`src/rtl/axi_ethernet_v3_01_a_ipic_decode_mux.sv`:
```
// IPIC address decoder and ack/data return mux
// in front of the Ethernet register blocks.
module axi_ethernet_v3_01_a_ipic_decode_mux #(
  parameter int C_NUM_SLAVES = 4,
  parameter int C_ADDR_WIDTH = 12,
  parameter int C_DATA_WIDTH = 32,
  parameter logic [C_NUM_SLAVES*C_ADDR_WIDTH-1:0] C_BASE_ADDRS = 48'h700_600_400_200,
  parameter logic [C_NUM_SLAVES*C_ADDR_WIDTH-1:0] C_ADDR_MASKS = 48'h700_700_600_600,
  parameter int C_TIMEOUT = 64
) (
  input  logic bus2ip_clk,
  input  logic bus2ip_resetn,
  input  logic [C_ADDR_WIDTH-1:0] bus2ip_addr,
  input  logic bus2ip_cs,
  input  logic bus2ip_rdce,
  input  logic bus2ip_wrce,
  output logic [C_NUM_SLAVES-1:0] bus2ip_cs_int,
  output logic [C_NUM_SLAVES-1:0] bus2ip_rdce_int,
  output logic [C_NUM_SLAVES-1:0] bus2ip_wrce_int,
  input  logic [C_NUM_SLAVES-1:0] ip2bus_rdack_s,
  input  logic [C_NUM_SLAVES-1:0] ip2bus_wrack_s,
  input  logic [C_NUM_SLAVES-1:0] ip2bus_error_s,
  input  logic [C_NUM_SLAVES*C_DATA_WIDTH-1:0] ip2bus_data_s,
  output logic ip2bus_rdack,
  output logic ip2bus_wrack,
  output logic ip2bus_error,
  output logic [C_DATA_WIDTH-1:0] ip2bus_data,
  output logic timeout_pulse
);

  localparam int NS = C_NUM_SLAVES;
  localparam int AW = C_ADDR_WIDTH;
  localparam int DW = C_DATA_WIDTH;
  localparam int CW = (C_TIMEOUT < 2) ? 1 : $clog2(C_TIMEOUT + 1);

  typedef enum logic [1:0] {IDLE, BUSY, DONE} state_t;

  state_t state_q, state_d;
  logic [CW-1:0] cnt_q, cnt_d;
  logic [NS-1:0] hit, hit_oh;
  logic [NS-1:0] cs_d, rdi_d, wri_d;
  logic rdack_d, wrack_d, err_d, tp_d;
  logic [DW-1:0] data_d, sel_data;
  logic req, any, sel_rd, sel_wr, sel_err, expire;

  assign any = bus2ip_cs & (bus2ip_rdce | bus2ip_wrce);
  assign req = bus2ip_cs & (bus2ip_rdce ^ bus2ip_wrce);

  // Scan downward so the lowest-index hit is the last one kept
  always_comb begin
    hit = '0;
    hit_oh = '0;
    for (int i = NS - 1; i >= 0; i--) begin
      hit[i] = (bus2ip_addr & C_ADDR_MASKS[i*AW +: AW])
               == C_BASE_ADDRS[i*AW +: AW];
      if (hit[i]) begin
        hit_oh = '0;
        hit_oh[i] = 1'b1;
      end
    end
  end

  always_comb begin
    sel_data = '0;
    for (int i = 0; i < NS; i++)
      if (bus2ip_rdce_int[i])
        sel_data = sel_data | ip2bus_data_s[i*DW +: DW];
  end

  assign sel_rd  = |(ip2bus_rdack_s & bus2ip_rdce_int);
  assign sel_wr  = |(ip2bus_wrack_s & bus2ip_wrce_int);
  assign sel_err = |(ip2bus_error_s & bus2ip_cs_int);
  assign expire  = (C_TIMEOUT > 0) && (cnt_q == CW'(1));

  always_ff @(posedge bus2ip_clk or negedge bus2ip_resetn) begin
    if (!bus2ip_resetn) begin
      state_q <= IDLE;
      cnt_q <= '0;
      bus2ip_cs_int <= '0;
      bus2ip_rdce_int <= '0;
      bus2ip_wrce_int <= '0;
      ip2bus_rdack <= 1'b0;
      ip2bus_wrack <= 1'b0;
      ip2bus_error <= 1'b0;
      ip2bus_data <= '0;
      timeout_pulse <= 1'b0;
    end else begin
      state_q <= state_d;
      cnt_q <= cnt_d;
      bus2ip_cs_int <= cs_d;
      bus2ip_rdce_int <= rdi_d;
      bus2ip_wrce_int <= wri_d;
      ip2bus_rdack <= rdack_d;
      ip2bus_wrack <= wrack_d;
      ip2bus_error <= err_d;
      ip2bus_data <= data_d;
      timeout_pulse <= tp_d;
    end
  end

  always_comb begin
    state_d = state_q;
    unique case (state_q)
      IDLE:
        if (any)
          state_d = (req && (|hit)) ? BUSY : DONE;
      BUSY:
        if (!bus2ip_cs)
          state_d = IDLE;
        else if (sel_rd || sel_wr || expire)
          state_d = DONE;
      DONE:
        if (!any)
          state_d = IDLE;
      default:
        state_d = IDLE;
    endcase
  end

  always_comb begin
    cnt_d = cnt_q;
    cs_d = '0;
    rdi_d = '0;
    wri_d = '0;
    rdack_d = 1'b0;
    wrack_d = 1'b0;
    err_d = 1'b0;
    data_d = '0;
    tp_d = 1'b0;
    unique case (state_q)
      IDLE:
        if (req && (|hit)) begin
          cs_d = hit_oh;
          rdi_d = bus2ip_rdce ? hit_oh : '0;
          wri_d = bus2ip_wrce ? hit_oh : '0;
          cnt_d = CW'(C_TIMEOUT);
        end else if (any) begin
          rdack_d = bus2ip_rdce & ~bus2ip_wrce;
          wrack_d = bus2ip_wrce;
          err_d = 1'b1;
        end
      BUSY:
        if (!bus2ip_cs) begin
          cnt_d = '0;
        end else if (sel_rd || sel_wr) begin
          rdack_d = sel_rd;
          wrack_d = sel_wr;
          err_d = sel_err;
          data_d = sel_rd ? sel_data : '0;
        end else if (expire) begin
          rdack_d = |bus2ip_rdce_int;
          wrack_d = |bus2ip_wrce_int;
          err_d = 1'b1;
          tp_d = 1'b1;
        end else begin
          cs_d = bus2ip_cs_int;
          rdi_d = bus2ip_rdce_int;
          wri_d = bus2ip_wrce_int;
          if (C_TIMEOUT > 0)
            cnt_d = cnt_q - CW'(1);
        end
      default: ;
    endcase
  end

endmodule

```
`config.mk`:
```
export PLATFORM = asap7
export DESIGN_NAME = axi_ethernet_v3_01_a_ipic_decode_mux
export DESIGN_NICKNAME = d
export VERILOG_FILES = /design/src/rtl/axi_ethernet_v3_01_a_ipic_decode_mux.sv
export SDC_FILE = /design/constraint.sdc
export NUM_CORES = 1
export LEC_CHECK = 0
export BUFFER_PORTS_ARGS = -buffer_cell BUFx4_ASAP7_75t_R
export CORE_MARGIN = 3
export CORE_UTILIZATION = 50
export CORNER = BC
export DETAILED_ROUTE_END_ITERATION = 8
export PLACE_DENSITY = 0.87
export SETUP_SLACK_MARGIN = 20.0
export SYNTH_ARGS = -nofsm -noshare
export SYNTH_HDL_FRONTEND = slang
export SYNTH_SLANG_ARGS = --single-unit
```
`constraint.sdc`:
```
# times in ps, capacitances in fF
create_clock -name bus2ip_clk -period 325 [get_ports bus2ip_clk]
set_input_delay 16.25 -clock bus2ip_clk [delete_from_list [all_inputs] [get_ports bus2ip_clk]]
set_output_delay 16.25 -clock bus2ip_clk [all_outputs]
set_load 5 [all_outputs]
```
==> results.toml, run 1 <==
[run_status]
status = "complete, no violations"

[critical_path]
slowest_stage = "DFFASRHQNx1"
path_buf_inv = 2
crit_arrival_ps = 268
worstPathRequired_ps = 357
crit_type = "flop to flop"
cp-start-kind = "flop"
path_max_fanout = 33
path_cells = "INVx1 -> AND3x1 -> OA21x2 -> OA21x2 -> BUFx2"
critPathTopFamily = "compound AO/OA/AOI/OAI gates"
cp_slowest_stage_delay_ps = 58
critPathCaptureType = "flop"
cp_common_cell = "OA21x2"

[synthesis]
synthCells = 318
yosysUniqueCellTypes = 34
ys_ff_latch = 57
ys_seq_area_share_pct = 46.0
syn_area_per_cell_um2 = 0.148
netlist_area_um2 = 47.0
ys_warn_count = 1

[cells_and_area]
multi_input_area_um2 = 21.0
layout.nets = 741
drive_gt1_share_pct = 48.9
num_antenna_cells = 0
final_cells = 657
final_util_pct = 80.1
final_common_cell = "BUFx4"
area_delta_synth_final_pct = 55.7
fill_cells = 449
final_cell_mix = "BUFx4, AO22x1, INVx1, DFFASRHQNx1, TIEHIx1"
seq_area_um2 = 21.6

[drt]
m4_length_um = 344
routedLengthm2_um = 475
drt_iter0_drc = 175
drtAntennaViolNets = 0
top_layer_used = "M5"
first_pass_iters = 4
routed-via-count = 4557
post-route-drc-count = 0
avgViaCountPerCell = 6.94
wl_m3_um = 761
wl_um = 1870
avgRoutedWirePerCell_um = 2.85

[clock_network]
post_cts_resized = 0
cts_tree = "built"
cts_setup_buffers = 0
htree_levels = 3
cts_made_buffers = 9
cts_sinks = 57
ctsLongestPathBuffers = 2
root_buffer = "BUFx2"
insertion_delay_ps = 44
clk_transition_reported_paths_ps = 22

[floorplan]
num_rows = 35
die_x_um = 15.7
initial_utilization_pct = 51.4
die_y_um = 15.7
die_area_um2 = 246
core_area_um2 = 91.3
io_pins = 205

[placed_design]
dp_cells = 624
io_buffer_count = 195
pre_cts_ws_ps = 105
place.gp.congestion = 0.535
hpwl_um = 1520

[pwr]
power.internal_w = 0.000423
p_switching_w = 0.000220
power_density_mw_per_mm2 = 8790
comb_power_share_pct = 35.0
irDropWorstVdd_mv = 3.17
leakage_nw = 40.6
clkPwrFrac_pct = 32.7
seqPwrFrac_pct = 32.3
swShare_pct = 34.2

[timing]
fmax_ghz = 4.24
maxSlewViolCount = 0
hold_viol = 0
setup_viol = 0
worst_pin_slew_ps = 111
finalWorstSetupSlack_ps = 89.2
setup_tns_ps = 0
grt_setup_unrepaired = "false"
relSlewSlack_pct = 65.4
period_needed_ps = 236
timing.final.crit_share_pct = 72.6
clock_skew_ps = 4.09

[grt]
groute.usage.overall_pct = 8.76
grt_max_degree = 58
grt-ovfl-total = 0
grt_pass1_wl_um = 2620
grt_pass1_vias = 4276

[flow_run]
cap_violations = 0

[worst_hold_path]
hold_class = "primary input to flop"
[per-layer routing]
layer / up-vias / track usage, %
M1: 1635 / -
M2: 2307 / 14.5
M7: - / 0
M4: 148 / 6.76
M6: 0 / 0
M5: 0 / 7.77
M3: 467 / 15.0
[state kept, by name (all words and copies together), names as in the netlist]
signal,count
ip2bus_data,32
cnt_q,7
bus2ip_cs_int,4
bus2ip_rdce_int,4
bus2ip_wrce_int,4
state_q,2
ip2bus_error,1
ip2bus_rdack,1
ip2bus_wrack,1
timeout_pulse,1
[cells by family (layout without fill, tap and decap cells)]
family          Yosys count  count (layout)  share of synthesized area, %
compound gates          141             141                          36.4
buf+inv                  82             295                          9.28
other cells               1              57                        0.0931
xor+xnor                  2               2                         0.683
simple gates             35              35                          7.54
flops                    57              57                          46.0
[layout make-up]
cell class	instances	share of cell area, %
repair buffers	218	29.6
flip-flops and latches	57	29.5
multi-input cells	178	28.7
inverters	63	3.85
tie cells	57	3.41
well taps	70	2.79
clock buffers	13	2.09
clock inverters	1	0.0996
[path summary, 6_finish.rpt]
check	startpoint	end	slack, ps	depth (start not counted)
max	state_q[0]$_DFFE_PN0P_	ip2bus_data[11]$_DFF_PN0_	89	5
min	ip2bus_data_s[92]	ip2bus_data[28]$_DFF_PN0_	2	3
max reg2reg	state_q[0]$_DFFE_PN0P_	ip2bus_data[11]$_DFF_PN0_	89	5
min reg2reg	cnt_q[6]$_DFFE_PN0P_	cnt_q[6]$_DFFE_PN0P_	43	1
max in group asynchronous	bus2ip_resetn	ip2bus_data[19]$_DFF_PN0_	265	4
min in group asynchronous	bus2ip_resetn	ip2bus_data[15]$_DFF_PN0_	10	3
[Yosys cell counts, drive strengths merged]
master     number  area share, %
AND2            4           0.74
AND3            9            1.7
AND4            8            1.8
AND5            2           0.87
AO21           10            1.9
AO22           69             19
AO221           5            1.6
AO32           10            2.5
AOI21           1           0.25
AOI211          1           0.37
AOI22           4            1.2
AOI221          1           0.43
BUF            19            3.3
DFFASRHQN      57             46
INV            63            6.0
NAND2           4           0.74
NAND3           1           0.34
NOR2            4           0.74
OA21           37            8.0
OA211           2           0.50
OAI22           1           0.31
OR3             1           0.19
OR4             1           0.22
OR5             1           0.25
TIEHI           1          0.093
XNOR2           1           0.34
XOR2            1           0.34
[power groups by stage]
stage	sequential, W	combinational [W]	clock [W]
floorplan	0.000205	0.000148	0
global placement	0.000211	0.000216	0
detailed placement	0.000212	0.000220	0
CTS	0.000207	0.000221	0.000210
global route	0.000209	0.000234	0.000219
finish	0.000207	0.000225	0.000211
[timing repair]
item	4_1_cts	5_1_grt
hold buffers	6	13
hold endpoints to repair	70	8
setup endpoints to repair	0	0
[worst reg2reg max path, delay by kind of cell, from the launching register on]
family,cells,stage delay [ps]
AO/OA/AOI/OAI,2,96
AND/OR/NAND/NOR,1,41
flip-flops,1,58
buffers and inverters,2,28
[metrics by stage]
step                hold slack [ps]  power [W]  instance area (um^2)
global route                 -0.126   0.000662                  73.2
detailed placement             38.5   0.000432                  70.2
finish                         2.29   0.000643                  73.2
global placement               38.4   0.000427                  70.2
CTS                           0.706   0.000639                  72.2
floorplan                    -0.653   0.000353                  49.4
Note: power is estimated with default switching activity, not from simulation.
==> run 2: changes to the inputs <==
--- a/config.mk
+++ b/config.mk
@@ -5,12 +5,13 @@
 export SDC_FILE = /design/constraint.sdc
 export NUM_CORES = 1
 export LEC_CHECK = 0
+export ABC_AREA = 1
 export BUFFER_PORTS_ARGS = -buffer_cell BUFx4_ASAP7_75t_R
 export CORE_MARGIN = 3
-export CORE_UTILIZATION = 50
+export CORE_UTILIZATION = 48
 export CORNER = BC
 export DETAILED_ROUTE_END_ITERATION = 8
-export PLACE_DENSITY = 0.87
+export PLACE_DENSITY = 0.83
 export SETUP_SLACK_MARGIN = 20.0
 export SYNTH_ARGS = -nofsm -noshare
 export SYNTH_HDL_FRONTEND = slang
==> constraint.sdc (replaced) <==
# times in ps, capacitances in fF
create_clock -name bus2ip_clk -period 226 [get_ports bus2ip_clk]
set_input_delay 11.3 -clock bus2ip_clk [delete_from_list [all_inputs] [get_ports bus2ip_clk]]
set_output_delay 11.3 -clock bus2ip_clk [all_outputs]
set_load 5 [all_outputs]
==> run 2 against run 1 <==
  * Core utilization grew 2.4 points
  * Routed wire length rose by 11%
  * Clock skew decreased by 0.91 ps
  * Non-clock buffer count grew 97
  * Via count up 12%
==> results.toml, run 2 <==
[run_status]
status = "complete, no violations"

[cells_and_area]
num_antenna_cells = 0
fill_cells = 444
final_area_um2 = 84.6
largest_reg_flops = 32
final_util_pct = 82.6
layout.nets = 877
final_cell_mix = "BUFx4, BUFx2, INVx1, AO22x1"
regMostFlops = "ip2bus_data"
area_delta_synth_final_pct = 66.3
final_common_cell = "BUFx4"
drive_gt1_share_pct = 54.0
top_regs = "ip2bus_data x32, cnt_q x7"

[drt]
avgRoutedWirePerCell_um = 2.61
avgViaCountPerCell = 6.42
wl_m3_um = 920
routedLengthm2_um = 533
m4_length_um = 404
routed-via-count = 5120
post-route-drc-count = 0
first_pass_iters = 4
drtAntennaViolNets = 0
drt_iter0_drc = 81
wl_um = 2080

[critical_path]
cp-start-kind = "flop"
crit_type = "flop to flop"
critPathCaptureType = "flop"
reg2reg_depth = 7
r2r-start = "state_q[1]$_DFFE_PN0P_"
path_max_fanout = 19
r2r-end = "ip2bus_data[17]$_DFF_PN0_"
r2r_slack_ps = 27
worstPathRequired_ps = 268
crit_arrival_ps = 241

[timing]
relSlewSlack_pct = 52.7
timing.final.crit_share_pct = 88.2
worst_pin_slew_ps = 151
setup_tns_ps = 0
maxSlewViolCount = 0
clock_skew_ps = 3.18
setup_viol = 0
hold_viol = 0
fmax_ghz = 5.02
period_needed_ps = 199
grt_setup_unrepaired = "false"

[synthesis]
synth.largest_area_cell = "DFFASRHQNx1"
async_flop_share_pct = 100
yosysMostFrequentCell = "INVx1"
ys_warn_count = 1
ys_seq_area_share_pct = 42.5
yosysUniqueCellTypes = 29
synthFlopType = "DFFASRHQNx1"
synth.area.top_cells = "DFFASRHQNx1, AO22x1, OA21x2, INVx1, NAND2x1"
ys_ff_latch = 57
synthCells = 354
syn_area_per_cell_um2 = 0.144
netlist_area_um2 = 50.9
synthTopCellsByCount = "INVx1, AO22x1, DFFASRHQNx1"
yosysTopAreaCellShare_pct = 42.5

[grt]
grt-ovfl-total = 0
grt_pass1_vias = 4996
groute.usage.overall_pct = 9.22
grt_pass1_wl_um = 2990
grt_max_degree = 47

[clock_network]
cts_tree = "built"
htree_levels = 3
ctsLongestPathBuffers = 2
clk_transition_reported_paths_ps = 20
cts_made_buffers = 9
insertion_delay_ps = 45
cts_sinks = 57
root_buffer = "BUFx2"

[floorplan]
die_x_um = 16.3
die_y_um = 16.3
die_area_um2 = 266
io_pins = 205
core_area_um2 = 102
num_rows = 37
initial_utilization_pct = 49.6

[placed_design]
placed_area_um2 = 74.6
io_buffer_count = 195
place.gp.congestion = 0.548
hpwl_um = 1550

[pwr]
power_density_mw_per_mm2 = 12400
leakage_nw = 49.1
irDropWorstVdd_mv = 5.87

[worst_hold_path]
hold_class = "primary input to asynchronous set/reset pin"

[flow_run]
cap_violations = 0
run 2: cell types whose count changed after synthesis, sizes merged, moves of 5 or more:
cell | previous run | this run
AO221 | 5 | 0
AO21 | 10 | 5
NOR2 | 4 | 12
OAI22 | 1 | 10
OAI21 | 0 | 17
AND4 | 8 | 0
INV | 63 | 72
AO32 | 10 | 0
NAND2 | 4 | 32
AO22 | 69 | 64
AND3 | 9 | 4
run 2: cell type report:
type	instances	area, um^2	share of cell area, %
timing repair buffer	315	28.9	34.1
multi-input combinational	208	24.5	29.0
sequential	57	21.6	25.5
inverter	72	3.34	3.95
tie	57	2.49	2.95
tap	74	2.16	2.55
clock buffer	14	1.55	1.83
clock inverter	1	0.0729	0.0861
run 2: where the power goes:
part	total, W	internal [W]	switching [W]
Clock	0.000298	0.000159	0.000139
Combinational	0.000461	0.000237	0.000224
Sequential	0.000292	0.000261	0.0000305
run 2: layer usage:
metal	GRT usage [%]	share of wire [%]	up-vias
M4	7.25	19	135
M2	15.5	26	2601
M1	-	-	1893
M3	17.5	44	485
M6	0	0	2
M5	5.44	11	4
M7	0	0	-
run 2: timing repair:
item / CTS / global route
setup buffers: 0 / 2
gates resized for setup: 0 / 3
hold buffers: 105 / 6
endpoints found under the hold margin: 97 / 4
setup endpoints to repair: 0 / 42
run 2: kinds of logic (layout without fill, tap and decap cells):
logic type / after synthesis / count (layout) / synth area share (%)
buffers and inverters: 88 / 402 / 9.23
xor gates and xnor gates: 4 / 4 / 1.26
and+or+nand+nor: 64 / 64 / 13.4
other: 1 / 57 / 0.0860
AOI/OAI and AO/OA: 140 / 140 / 33.6
DFF: 57 / 57 / 42.5
run 2: worst max path at each step:
stage                                                end  slack (ps)                   start
after global routing      bus2ip_wrce_int[3]$_DFFE_PN0P_          21    cnt_q[4]$_DFFE_PN0P_
after floorplan           bus2ip_wrce_int[0]$_DFFE_PN0P_          37    cnt_q[2]$_DFFE_PN0P_
final                          ip2bus_data[17]$_DFF_PN0_          27  state_q[1]$_DFFE_PN0P_
after global placement      bus2ip_cs_int[2]$_DFFE_PN0P_          32    cnt_q[3]$_DFFE_PN0P_
after detailed placement    bus2ip_cs_int[0]$_DFFE_PN0P_          29    cnt_q[3]$_DFFE_PN0P_
after CTS                      ip2bus_data[23]$_DFF_PN0_          23  state_q[1]$_DFFE_PN0P_
run 2: worst max-delay path: stages, from the launching register on:
cell and delay, ps:
DFFASRHQNx1 53, INVx3 11, NOR2x2 11, NAND2x2 28, NOR2x1 22, BUFx3 27
OA21x2 21, BUFx2 13
run 2: metrics by stage:
stage / std cells / total power, W / setup slack [ps] / hold WS (ps)
detailed placement: 670 / 0.000724 / 28.5 / 34.0
finish: 798 / 0.00105 / 26.7 / 3.85
CTS: 790 / 0.00104 / 23.5 / 0.227
global route: 798 / 0.00108 / 21.2 / 0.358
floorplan: 410 / 0.000592 / 37.4 / -5.60
global placement: 670 / 0.000719 / 32.2 / 33.3
